<file path="src/rtl/neuron_pkg.sv">
// Shared Q8.8 constants, FSM state type and product helper for the neuron MAC.
package neuron_pkg;

    // Q8.8 fixed-point format: 8 integer bits, 8 fractional bits.
    localparam int          FRAC_BITS = 8;
    localparam logic [15:0] Q88_MAX   = 16'h7FFF;
    localparam logic [15:0] Q88_MIN   = 16'h8000;
    localparam logic [15:0] Q88_ONE   = 16'h0100;

    // Dot-product controller states.
    typedef enum logic [1:0] {
        IDLE  = 2'd0,
        ACCUM = 2'd1,
        DONE  = 2'd2
    } state_e;

    // Q8.8 x Q8.8 product, rescaled to Q8.8 in 32 bits.
    // Both operands are widened to 32 bits before multiplying, so the
    // 0x8000 * 0x8000 corner (+2^30) fits without wrapping. The arithmetic
    // shift rounds toward minus infinity.
    function automatic logic signed [31:0] q88_mul(input logic signed [15:0] a,
                                                   input logic signed [15:0] b);
        logic signed [31:0] full;
        full = 32'(a) * 32'(b);
        return full >>> FRAC_BITS;
    endfunction

endpackage

</file>
<file path="src/rtl/q88_saturate.sv">
// Clamps a wide signed accumulator to a signed Q8.8 word.
module q88_saturate
    import neuron_pkg::*;
#(
    parameter int ACC_W = 32
) (
    input  logic signed [ACC_W-1:0] acc_i,
    output logic [15:0]             sum_o
);

    logic fits;

    // The value fits in 16 bits when every bit above bit 15 copies the sign bit.
    assign fits = (acc_i[ACC_W-1:15] == {(ACC_W-15){acc_i[ACC_W-1]}});

    // Pass through when in range, otherwise clamp toward the sign of acc_i.
    always_comb begin
        // NOTE: every output of a combinational block gets a value on every path; otherwise a latch is inferred.
        sum_o = acc_i[15:0];
        if (!fits) begin
            sum_o = acc_i[ACC_W-1] ? Q88_MIN : Q88_MAX;
        end
    end

endmodule

</file>
<file path="src/rtl/neuron_mac.sv">
// Neuron multiply-accumulate stage: bias + sum of Q8.8 x*w products,
// saturated to Q8.8 at the output, with valid/ready handshakes on both sides.
module neuron_mac
    import neuron_pkg::*;
#(
    parameter int MAX_TERMS = 16,
    parameter int ACC_W     = 32
) (
    input  logic        clk,
    input  logic        reset,
    input  logic        in_valid,
    output logic        in_ready,
    input  logic [15:0] in_x,
    input  logic [15:0] in_w,
    input  logic        in_last,
    input  logic [15:0] bias,
    output logic        out_valid,
    input  logic        out_ready,
    output logic [15:0] out_sum,
    output logic        out_trunc
);

    localparam int               CNT_W   = $clog2(MAX_TERMS + 1);
    localparam logic [CNT_W-1:0] MAX_CNT = CNT_W'(MAX_TERMS);

    // The accumulator must hold a full Q8.8 word plus growth headroom.
    if (ACC_W < 24) begin : g_acc_w_check
        $error("neuron_mac: ACC_W must be at least 24");
    end

    // Registered state and outputs.
    state_e                  state_q;
    logic signed [ACC_W-1:0] acc_q;
    logic [CNT_W-1:0]        cnt_q;
    logic                    in_ready_q;
    logic                    out_valid_q;
    logic [15:0]             out_sum_q;
    logic                    out_trunc_q;

    // Datapath values for the beat being offered this cycle.
    logic signed [31:0]      prod_shr;
    logic signed [ACC_W-1:0] prod_ext;
    logic signed [ACC_W-1:0] bias_ext;
    logic signed [ACC_W-1:0] acc_base;
    logic signed [ACC_W-1:0] acc_d;
    logic [CNT_W-1:0]        cnt_d;
    logic                    beat_fire;
    logic                    hit_max;
    logic [15:0]             sum_sat;

    // Beat acceptance, product scaling and next accumulator / term count.
    always_comb begin
        beat_fire = in_valid && in_ready_q;
        prod_shr  = q88_mul(in_x, in_w);
        prod_ext  = ACC_W'(prod_shr);
        bias_ext  = ACC_W'($signed(bias));
        // The first beat of a dot product starts from the bias, later beats
        // build on the running sum.
        if (state_q == IDLE) begin
            acc_base = bias_ext;
            cnt_d    = CNT_W'(1);
        end else begin
            acc_base = acc_q;
            cnt_d    = cnt_q + CNT_W'(1);
        end
        acc_d   = acc_base + prod_ext;
        hit_max = (cnt_d == MAX_CNT);
    end

    // Clamp is applied to the value being captured as the result only;
    // the accumulator itself never saturates.
    q88_saturate #(
        .ACC_W (ACC_W)
    ) u_sat (
        .acc_i (acc_d),
        .sum_o (sum_sat)
    );

    // Controller: accumulates beats, captures the result on the terminating
    // beat and holds it until the consumer takes it.
    always_ff @(posedge clk or negedge reset) begin
        if (!reset) begin
            state_q     <= IDLE;
            acc_q       <= '0;
            cnt_q       <= '0;
            in_ready_q  <= 1'b1;
            out_valid_q <= 1'b0;
            out_sum_q   <= '0;
            out_trunc_q <= 1'b0;
        end else begin
            // NOTE: sequential state uses non-blocking assignments so every register updates from pre-edge values.
            case (state_q)
                IDLE, ACCUM: begin
                    if (beat_fire) begin
                        acc_q <= acc_d;
                        cnt_q <= cnt_d;
                        if (in_last || hit_max) begin
                            state_q     <= DONE;
                            in_ready_q  <= 1'b0;
                            out_valid_q <= 1'b1;
                            out_sum_q   <= sum_sat;
                            // Truncated only when the term limit ended it
                            // without the producer marking the last beat.
                            out_trunc_q <= !in_last;
                        end else begin
                            state_q <= ACCUM;
                        end
                    end
                end
                DONE: begin
                    // in_ready reopens one cycle after the output handshake;
                    // there is no same-cycle path from out_ready to in_ready.
                    if (out_ready) begin
                        state_q     <= IDLE;
                        in_ready_q  <= 1'b1;
                        out_valid_q <= 1'b0;
                        out_trunc_q <= 1'b0;
                    end
                end
                default: begin
                    state_q     <= IDLE;
                    in_ready_q  <= 1'b1;
                    out_valid_q <= 1'b0;
                    out_trunc_q <= 1'b0;
                end
            endcase
        end
    end

    assign in_ready  = in_ready_q;
    assign out_valid = out_valid_q;
    assign out_sum   = out_sum_q;
    assign out_trunc = out_trunc_q;

endmodule

</file>
<file path="config.mk">
export PLATFORM = ihp-sg13g2
export DESIGN_NAME = neuron_mac
export DESIGN_NICKNAME = d
export VERILOG_FILES = /design/src/rtl/neuron_pkg.sv /design/src/rtl/q88_saturate.sv /design/src/rtl/neuron_mac.sv
export SDC_FILE = /design/constraint.sdc
export NUM_CORES = 1
export LEC_CHECK = 0
export BUFFER_PORTS_ARGS = -buffer_cell sg13g2_buf_2
export CAP_MARGIN = 25
export CORE_ASPECT_RATIO = 0.6
export CORE_UTILIZATION = 66
export CTS_CLUSTER_DIAMETER = 120
export DETAILED_ROUTE_END_ITERATION = 10
export PLACE_DENSITY = 0.81
export SYNTH_ARGS = -nofsm -noshare
export SYNTH_HDL_FRONTEND = slang
export SYNTH_SLANG_ARGS = --single-unit
</file>
<file path="constraint.sdc">
create_clock -name clk -period 5.8 [get_ports clk]
set_input_delay 0 -clock clk [delete_from_list [all_inputs] [get_ports clk]]
set_output_delay 0 -clock clk [all_outputs]
set_load 0.005 [all_outputs]
</file>
After elaboration in Yosys (flattened, before gate mapping)
Index checks and enable logic that the tools add are counted.
Widths: inputs -> output; s select.
{ "word_totals": {"reg_bits": 58, "inputBits": 53, "out_inout_bits": 19, "wordCells": 45} }
{ "classes": {"add_sub_neg": 2, "n_mul": 1, "eq_ne": 7, "muxes": 19, "n_reduce_logical": 9} }
{ "ops": {"columns": ["op", "n"], "rows": [
  ["$add 32x24->32", 1],
  ["$mul 16x16->32", 1],
  ["$mux 16", 2],
  ["$mux 32", 1],
  ["$eq 16x16->1", 1],
  ["$mux 1", 8],
  ["$mux 2", 3],
  ["$ne 2x2->1 const B", 3],
  ["$pmux 1 s2", 3],
  ["$reduce_and 3->1", 2],
  ["$add 5x1->5 const B", 1],
  ["$eq 5x5->1 const B", 1],
  ["$mux 5", 1],
  ["$pmux 2 s2", 1],
  ["$reduce_and 2->1", 2],
  ["$eq 2x1->1 const B", 1],
  ["$eq 2x2->1 const B", 1],
  ["$logic_not 2->1", 1],
  ["$reduce_or 2->1", 1],
  ["$logic_and 1x1->1", 1],
  ["$logic_not 1->1", 1],
  ["$logic_or 1x1->1", 1]
]} }

Depth between registers and ports, before layout
Gate-level depths: netlist of run 1.
{ "depth": {"word_depth": 7, "mapped_depth": 50, "depth_no_buf": 33} }

By module
Synthesis of run 1 repeated with hierarchy kept, for this count alone.
{ "hier_totals": {"hier_cells": 3067, "hier_area_um2": 33860.7} }
{ "modules_own_cells": {"columns": ["module", "instances", "cells_each", "area_per_inst_um2"], "rows": [
  ["neuron_mac", 1, 3032, 33331.0],
  ["q88_saturate", 1, 35, 529.8]
]} }

Worst setup path before layout of run 1
No wires, ideal clock.
{ "synth_path": {"path_type": "input-to-reg", "from": "in in_w[2]", "to": "reg out_sum_q[10] (netlist: out_sum[10])", "setup_ps": 128, "t_arrival_ps": 5002, "t_required_ps": 5672, "setup_slack_ps": 670, "stages": 46, "cell_sequence": "buf_16 -> buf_16 -> buf_2 -> nand2_1 -> nor2_1 -> mux2_1 -> a221oi_1 -> and3_1 -> nand4_1 -> a221oi_1 -> a21o_1 -> a221oi_1 -> buf_2 -> nand2b_2 -> a21o_1 -> a22oi_1 -> nand2_2 -> buf_8 -> (+10 left out) -> a21oi_1 -> nand4_1 -> buf_4 -> a21oi_2 -> o21ai_1 -> buf_4 -> a221oi_1 -> a221oi_1 -> o21ai_1 -> nand2b_2 -> nor3_2 -> xor2_1 -> a221oi_1 -> and4_1 -> a21o_1 -> buf_8 -> buf_8 -> a22oi_1"} }
{ "synth_via": {"elab_chain_cells": 4} }
{ "synth_rtl": {"columns": ["element", "line", "text"], "rows": [
  ["from (decl)", "neuron_mac.sv:14", "input logic [15:0] in_w,"],
  ["$mul 16x16->32 (*)", "neuron_pkg.sv:24", "full = 32'(a) * 32'(b);"],
  ["$add 32x24->32 (*)", "neuron_mac.sv:66", "acc_d = acc_base + prod_ext;"],
  ["$eq 16x16->1 or $mux 16 (tied branches)", "q88_saturate.sv:14, q88_saturate.sv:21", null],
  ["$mux 16 (*)", "q88_saturate.sv:20", "if (!fits) begin"],
  ["to (signal assigned)", "neuron_mac.sv:101", "out_sum_q <= sum_sat;"],
  ["to (decl)", "neuron_mac.sv:37", "logic [15:0] out_sum_q;"]
]} }
Mark *: on every way between the ends. The rest lies on a longest branch, timed or not.
A chain may end at the register's enable or synchronous reset.

Worst setup path after layout of run 1
{ "layout_path": {"from": "in in_w[6]", "to": "reg out_sum_q[14] (netlist: out_sum[14])"} }
The elaborated chain is that of the path after synthesis.

==> results.ini, run 1 <==
[global_route]
antenna_found_initial=0
grt_pass1_wl_um=134700
grt_pass1_vias=21533
grt_usage_pct=14.61
grt_max_degree=17
grt-ovfl-total=0

[sta]
skew_ns=0.01273
postLayoutSetupSlackWorst_ns=-0.1364
hold_viol_final=0
finalSetupViolCount=15
holdWs_ns=0.02090
rsz0062_at_grt=yes
tightest_slew_ns=0.5638
fmax_mhz=168.5
period_share_pct=102.4
drv_fanout=1
slew-limit-headroom_pct=77.51
finalMaxSlewViolations=0
period_needed_ns=5.936

[place]
port_buffers=71
pre_cts_ws_ns=-0.4568
dpl_cell_area_um2=35870
hpwl_um=71790
gp_congestion=0.5428

[logic_synthesis]
yosysSeqAreaShare_pct=7.820
ys_ff_latch=58
syn-instance-count=3315
synth_fp_nets=3368
syn_area_um2=36340
ys_warn_count=1
synth_top_flop_cell=dfrbpq_1
ys_types=39
avgSynthCellArea_um2=10.96

[final_layout]
layout_common_cells=buf_1 (446), nand2_1 (442), xnor2_1 (428)
area_growth_pct=12.59
drive_gt1_share_pct=10.97
antenna_cells=0
regArea_um2=2841
final_common_cell=buf_1
final_nets=3715
fillers=2368
multi_input_area_um2=29490
final_area_um2=40910

[die]
die_w_um=337.9
initial_core_util_pct=67.64
coreArea_um2=53720
n_tap_cell=0
die_area_um2=73240
die_y_um=216.8
rows=47
pin_count=72

[critical_path]
cp_slowest_cell=xnor2_1
critPathMaxFanout=8
cp.arrival_ns=6.00
crit_type=in2reg
critPathMaxStageDelay_ns=0.25
startpoint_type=primary input
worstPathRequired_ns=5.87
end_kind=flip-flop

[routing]
postRouteAntennaNets=0
drt_wl_total_um=96280
via_count=25343
dr.pass1.iters=7
remaining_drc_errors=0
avgRoutedWirePerCell_um=26.26
viasPerCell=6.913
first_iter_violations=2473

[cts]
h-tree-depth=4
clock-sinks=58
clockBufferDepth=2
insertion_delay_ns=0.21
clk_pin_slew_ns=0.02
root_buffer=buf_16
cts_tree=done
cts_buffers=17

[flow_run]
drv_cap=0

[status]
violations=fanout limit, setup timing
outcome=complete, but fails checks

[min_path]
hold_class=in2reg

[cells by family (layout without fill, tap and decap cells)]
logic type                count (synthesis)  in the layout  synth area share (%)
xor gates and xnor gates                563            563                 22.49
AOI/OAI and AO/OA                       811            811                 22.62
DFF                                      58             58                 7.820
and+or+nand+nor                        1334           1334                 31.46
muxes                                    67             67                 3.346
buffers and inverters                   482            833                 12.26
[cells in the mapped netlist, types with 6 or more instances]
library cell,count,area [µm²]
xnor2_1,428,6213
nor3_1,48,435.5
nor4_1,19,206.8
and3_1,19,241.3
nand3_1,107,970.7
dfrbpq_1,58,2841
buf_4,37,537.1
nand3b_1,15,190.5
buf_8,38,896.3
nand4_1,77,838.3
a21o_1,93,1181
buf_2,87,789.3
nand2_1,476,3455
a221oi_1,49,711.2
or2_1,79,716.7
inv_1,112,609.6
a21oi_1,215,1950
a21oi_2,13,188.7
nand2b_1,59,535.2
and2_1,106,961.6
buf_1,204,1481
or4_1,7,101.6
mux2_1,67,1216
nor2_1,226,1640
o21ai_1,339,3075
a22oi_1,101,1096
and4_1,17,246.8
or3_1,23,292.1
nor3_2,6,97.98
nor2b_1,39,353.8
xor2_1,135,1960
[routing by layer]
metal	part of all wire, %	wire length [µm]	track usage (%)	vias to the layer above
Metal1	-	-	-	11821
Metal2	44	41990	32.71	11359
Metal5	0.71	679	0.07061	-
Metal4	11	10670	0.4511	97
Metal3	45	42940	25.71	2066
[path summary, 6_finish.rpt]
path,from,end,slack [ns],cells after the start
max,in_w[6],out_sum[14],-0.14,42
min,in_last,out_trunc,0.02,4
max reg2reg,state_q[1],out_sum[14],0.71,31
min reg2reg,out_sum[13],out_sum[13],0.29,2
max in group asynchronous,reset,acc_q[11],4.45,6
min in group asynchronous,reset,out_valid,0.37,2
[final cells by class]
cell class | instances | area share (%)
Timing Repair Buffer | 697 | 17.49
Clock buffer | 17 | 1.885
Clock inverter | 6 | 0.07983
Inverter | 113 | 1.512
Multi-Input combinational cell | 2775 | 72.09
Sequential cell | 58 | 6.945
[timing repair]
action | CTS | global route
cloned | 0 | 0
setup endpoints to repair | 15 | 19
hold endpoints to repair | 4 | 0
hold buffers | 2 | 0
pin swaps | 22 | 296
setup buffers | 25 | 247
resized for setup | 7 | 369
[critical path: cells and delay by family]
kind	cells	cell delay, ns
AOI/OAI and AO/OA	14	2.13
xor gates and xnor gates	9	1.64
and+or+nand+nor	9	1.08
buffers and inverters	9	0.97
muxes	1	0.19
[sequential cells by signal, indices dropped and copies added (netlist names)]
signal     cells
in_ready       1
state_q        2
out_valid      1
out_sum       16
cnt_q          5
acc_q         32
out_trunc      1
[stage by stage]
step	cells	TNS, ns	utilization (%)
6_report	3666	-1.299	76.15
5_1_grt	3666	-5.141	76.15
4_1_cts	3419	0	68.74
3_5_place_dp	3369	-6.344	66.76
3_3_place_gp	3369	-3.210	66.76
2_1_floorplan	3315	0	-
Power of run 1 is not shown: default switching activity piles up to over one toggle a cycle in this logic, so the estimate is an artifact.
==> run 2: changes to the inputs <==
Settings changed: CELL_PAD_IN_SITES_DETAIL_PLACEMENT from default to 1, CELL_PAD_IN_SITES_GLOBAL_PLACEMENT from default to 1, CORE_UTILIZATION 66 to 50.
==> results.ini, run 2 (same netlist as run 1, synthesis figures left out) <==
[critical_path]
crit_type=in2reg  ; unchanged
cp.arrival_ns=6.23  ; was 6.00 ns
r2r-start=state_q[1]  ; unchanged
critPathCapture=out_sum[11]  ; was out_sum[14]
startpoint_type=primary input  ; unchanged
r2r_slack_ns=0.61  ; was 0.71 ns
rr_endpoint=out_sum[11]  ; was out_sum[14]
critPathMaxStageDelay_ns=0.29  ; was 0.25 ns
end_kind=flip-flop  ; unchanged
worstPathRequired_ns=5.87  ; about the same
critPathMaxFanout=8  ; unchanged
critPathLaunch=in_w[11]  ; was in_w[6]
cp_slowest_cell=a221oi_1  ; was xnor2_1
r2r_cells=33  ; was 31

[final_layout]
antenna_cells=0  ; unchanged
drive_gt1_share_pct=11.43  ; was 10.97%
final_nets=3828  ; was 3,715
final_common_cell=buf_1  ; unchanged
layout_common_cells=buf_1 (530), nand2_1 (442), xnor2_1 (428)  ; was buf_1 (446), nand2_1 (442), xnor2_1 (428)
area_growth_pct=13.28  ; was 12.59%
regArea_um2=2841  ; unchanged
top_register=acc_q  ; unchanged
fillers=5583  ; was 2,368
multi_input_area_um2=29460  ; was 29,490 µm²
largest_reg_flops=32  ; unchanged

[die]
die_w_um=383.0  ; was 337.9 µm
pin_count=72  ; unchanged
rows=54  ; was 47
n_tap_cell=0  ; unchanged
initial_core_util_pct=51.23  ; was 67.64%
die_area_um2=93390  ; was 73,240 µm²
die_y_um=243.8  ; was 216.8 µm
coreArea_um2=70940  ; was 53,720 µm²

[cts]
insertion_delay_ns=0.21  ; about the same
clockBufferDepth=2  ; unchanged
cts_tree=done  ; unchanged
clk_pin_slew_ns=0.02  ; about the same
h-tree-depth=4  ; unchanged
root_buffer=buf_16  ; unchanged
clock-sinks=58  ; unchanged
cts_buffers=17  ; unchanged

[sta]
skew_ns=0.004086  ; was 0.01273 ns
holdWs_ns=0.06209  ; was 0.02090 ns
finalMaxSlewViolations=0  ; unchanged
finalSetupViolCount=15  ; unchanged
period_share_pct=106.2  ; was 102.4%
tightest_slew_ns=0.5719  ; was 0.5638 ns
period_needed_ns=6.160  ; was 5.936 ns
hold_viol_final=0  ; unchanged
drv_fanout=1  ; unchanged
postLayoutSetupSlackWorst_ns=-0.3600  ; was -0.1364 ns
rsz0062_at_grt=yes  ; unchanged
fmax_mhz=162.3  ; was 168.5 MHz
slew-limit-headroom_pct=77.19  ; was 77.51%

[routing]
viasPerCell=7.193  ; was 6.913
drt_wl_total_um=124900  ; was 96,280 µm
postRouteAntennaNets=0  ; unchanged
dr.pass1.iters=7  ; unchanged
via_count=27181  ; was 25.34k
avgRoutedWirePerCell_um=33.04  ; was 26.26 µm
remaining_drc_errors=0  ; unchanged
first_iter_violations=2676  ; was 2,473

[global_route]
grt_usage_pct=13.88  ; was 14.61%
grt-ovfl-total=0  ; unchanged
grt_pass1_vias=23440  ; was 21.53k
grt_max_degree=17  ; unchanged
antenna_found_initial=0  ; unchanged
grt_pass1_wl_um=159300  ; was 134,700 µm

[place]
port_buffers=71  ; unchanged
gp_congestion=0.5406  ; was 0.5428
hpwl_um=84950  ; was 71,790 µm

[flow_run]
drv_cap=0  ; unchanged

[status]
outcome=complete, but fails checks  ; unchanged
violations=fanout limit, setup timing  ; unchanged

[min_path]
hold_class=in2reg  ; unchanged

[run 2: cell types whose count changed in the layout (fill, tap and decap cells not counted), sizes merged]
cell  before  now
buf      712  825
[run 2: final cells by class]
type / count / share of cell area, %
clock inverters: 6 / 0.07934
multi-input cells: 2775 / 71.56
repair buffers: 810 / 18.08
clock buffers: 17 / 1.873
flip-flops and latches: 58 / 6.903
inverters: 113 / 1.507
[run 2: worst min path at each step]
stage               startpoint    endpoint  depth (start not counted)
finish                 in_last   out_trunc                          4
global route           in_last   out_trunc                          4
CTS                    in_last   out_trunc                          4
detailed placement       reset  out_sum[4]                          1
global placement     out_ready  state_q[1]                          3
floorplan                reset    acc_q[0]                          0
[run 2: through the flow]
stage | worst slack, ns | instance area, µm² | util (%) | setup TNS (ns) | std cells
final | -0.3600 | 41160 | 58.03 | -4.619 | 3779
after global placement | -0.1006 | 36260 | 51.11 | -1.138 | 3408
after CTS | 0.002116 | 37610 | 53.02 | 0 | 3488
after global routing | -0.8214 | 41160 | 58.03 | -12.53 | 3779
after floorplan | 0.6701 | 36340 | - | 0 | 3315
after detailed placement | -0.4206 | 36260 | 51.11 | -5.877 | 3408
[run 2: worst max-delay path, delay by kind of cell]
kind            cells  cell delay, ns
compound gates     19            2.92
xor+xnor            3            0.41
buf+inv            11            1.21
simple gates       11            1.65
[run 2: repair_timing]
item                                    in CTS  in global routing
resized for setup                           20                265
endpoints found under the setup margin      15                 21
hold endpoints to repair                     3                  0
pin swaps                                   51                300
hold buffers                                 2                  0
setup buffers                               55                293
[run 2: routing by layer]
layer   wire, µm  global-route usage (%)  up-vias
Metal4     12050                  0.4345       66
Metal1         -                       -    12063
Metal2     59260                   33.03    13100
Metal5       667                  0.2173        -
Metal3     52880                   22.91     1952
Power of run 2 is left out for the same reason.
==> run 3: changes to the inputs <==
Settings changed: PLACE_DENSITY 0.81 to default, PLACE_DENSITY_LB_ADDON from default to 0.15.
==> results.ini, run 3 (same netlist as run 1, synthesis figures left out) <==
[final_layout]
fillers=5628  ; was 5,583
final_common_cell=buf_1  ; unchanged
final_area_um2=41720  ; was 41,160 µm²
final_util_pct=58.82  ; was 58.03%
drive_gt1_share_pct=10.54  ; was 11.43%
final_nets=3872  ; was 3,828
top_register=acc_q  ; unchanged
antenna_cells=0  ; unchanged
layout_common_cells=buf_1 (589), nand2_1 (446), xnor2_1 (428)  ; was buf_1 (530), nand2_1 (442), xnor2_1 (428)
largest_reg_flops=32  ; unchanged
area_growth_pct=14.82  ; was 13.28%

[critical_path]
cp_slowest_cell=or4_2  ; was a221oi_1
r2r-start=state_q[1]  ; unchanged
cp.arrival_ns=6.01  ; was 6.23 ns
critPathMaxFanout=7  ; was 8
crit_type=in2reg  ; unchanged
crit_top_cell=xnor2_1
startpoint_type=primary input  ; unchanged
critPathLaunch=in_w[7]  ; was in_w[11]
worstPathRequired_ns=5.88  ; was 5.87 ns
critPathMaxStageDelay_ns=0.24  ; was 0.29 ns
end_kind=flip-flop  ; unchanged

[routing]
first_iter_violations=1848  ; was 2,676
via_count=25039  ; was 27.18k
postRouteAntennaNets=0  ; unchanged
avgRoutedWirePerCell_um=28.68  ; was 33.04 µm
remaining_drc_errors=0  ; unchanged
drt_wl_total_um=109700  ; was 124,900 µm
dr.pass1.iters=5  ; was 7
viasPerCell=6.550  ; was 7.193

[cts]
root_buffer=buf_16  ; unchanged
clockBufferDepth=2  ; unchanged
cts_tree=done  ; unchanged
h-tree-depth=4  ; unchanged
clock-sinks=58  ; unchanged
cts_buffers=17  ; unchanged
clk_pin_slew_ns=0.02  ; about the same
insertion_delay_ns=0.22  ; was 0.21 ns

[sta]
holdWs_ns=0.03772  ; was 0.06209 ns
period_share_pct=102.3  ; was 106.2%
finalMaxSlewViolations=0  ; unchanged
hold_viol_final=0  ; unchanged
tightest_slew_ns=0.3930  ; was 0.5719 ns
postLayoutSetupSlackWorst_ns=-0.1320  ; was -0.3600 ns
fmax_mhz=168.6  ; was 162.3 MHz
period_needed_ns=5.932  ; was 6.160 ns
skew_ns=0.01329  ; was 0.004086 ns
rsz0062_at_grt=yes  ; unchanged
finalSetupViolCount=15  ; unchanged
drv_fanout=1  ; unchanged
slew-limit-headroom_pct=84.33  ; was 77.19%

[place]
port_buffers=71  ; unchanged
hpwl_um=84330  ; was 84,950 µm
gp_congestion=0.5264  ; was 0.5406
dpl_cell_area_um2=37090  ; was 36,260 µm²

[global_route]
antenna_found_initial=0  ; unchanged
grt_usage_pct=13.51  ; was 13.88%
grt-ovfl-total=0  ; unchanged
grt_pass1_vias=23732  ; was 23.44k
grt_pass1_wl_um=155600  ; was 159,300 µm
grt_max_degree=17  ; unchanged

[die]
initial_core_util_pct=51.23  ; unchanged
die_area_um2=93390  ; unchanged
die_w_um=383.0  ; unchanged
die_y_um=243.8  ; unchanged
n_tap_cell=0  ; unchanged
coreArea_um2=70940  ; unchanged
rows=54  ; unchanged
pin_count=72  ; unchanged

[status]
violations=fanout limit, setup timing  ; unchanged
outcome=complete, but fails checks  ; unchanged

[min_path]
worstHoldStart=in_last  ; unchanged
hold_class=in2reg  ; unchanged

[flow_run]
drv_cap=0  ; unchanged

==> run 3: final timing paths <==
| path | endpoint | slack, ns | cells past startpoint |
|---|---|---|---|
| worst min-delay path | out_trunc | 0.04 | 4 |
| worst max-delay path | out_sum[11] | -0.13 | 51 |
| min in group asynchronous | out_trunc | 0.33 | 2 |
| max in group asynchronous | acc_q[16] | 4.66 | 5 |
| worst min register to register | cnt_q[2] | 0.31 | 1 |
| worst max register to register | out_sum[11] | 0.69 | 34 |
==> run 3: metal layers <==
layer | global-route usage, % | vias to the layer above | routed length (µm)
Metal1 | - | 12139 | -
Metal5 | 0.1521 | - | 617
Metal2 | 31.28 | 11856 | 53790
Metal3 | 23.26 | 1008 | 49690
Metal4 | 0.1664 | 36 | 5557
==> run 3: per-stage QoR <==
stage / instances / TNS, ns / setup slack, ns
floorplan: 3315 / 0 / 0.6701
global placement: 3517 / -1.677 / -0.1279
detailed placement: 3517 / -4.711 / -0.3295
CTS: 3564 / -0.01609 / -0.01609
global route: 3823 / -7.348 / -0.5395
finish: 3823 / -1.194 / -0.1320
==> run 3: area by class of cell <==
class | instances | area, µm² | area share [%]
clock buffer | 17 | 771.1 | 1.848
clock inverter | 6 | 32.66 | 0.07827
inverter | 113 | 616.9 | 1.479
multi-input combinational | 2775 | 29430 | 70.53
sequential | 58 | 2841 | 6.810
timing repair buffer | 854 | 8036 | 19.26
==> run 3: worst max-delay path: cells and delay by family <==
| kind | cells | cell delay [ns] |
|---|---|---|
| AOI/OAI and AO/OA | 13 | 1.71 |
| xor gates and xnor gates | 9 | 1.27 |
| buffers and inverters | 19 | 1.95 |
| and+or+nand+nor | 10 | 1.11 |
==> run 3: timing repair <==
| item | 4_1_cts | 5_1_grt |
|---|---|---|
| endpoints found under the hold margin | 2 | 0 |
| setup buffers | 22 | 259 |
| pin swaps | 16 | 285 |
| endpoints found under the setup margin | 15 | 20 |
| hold buffers | 2 | 0 |
| resized for setup | 6 | 279 |
Power of run 3 is left out for the same reason.
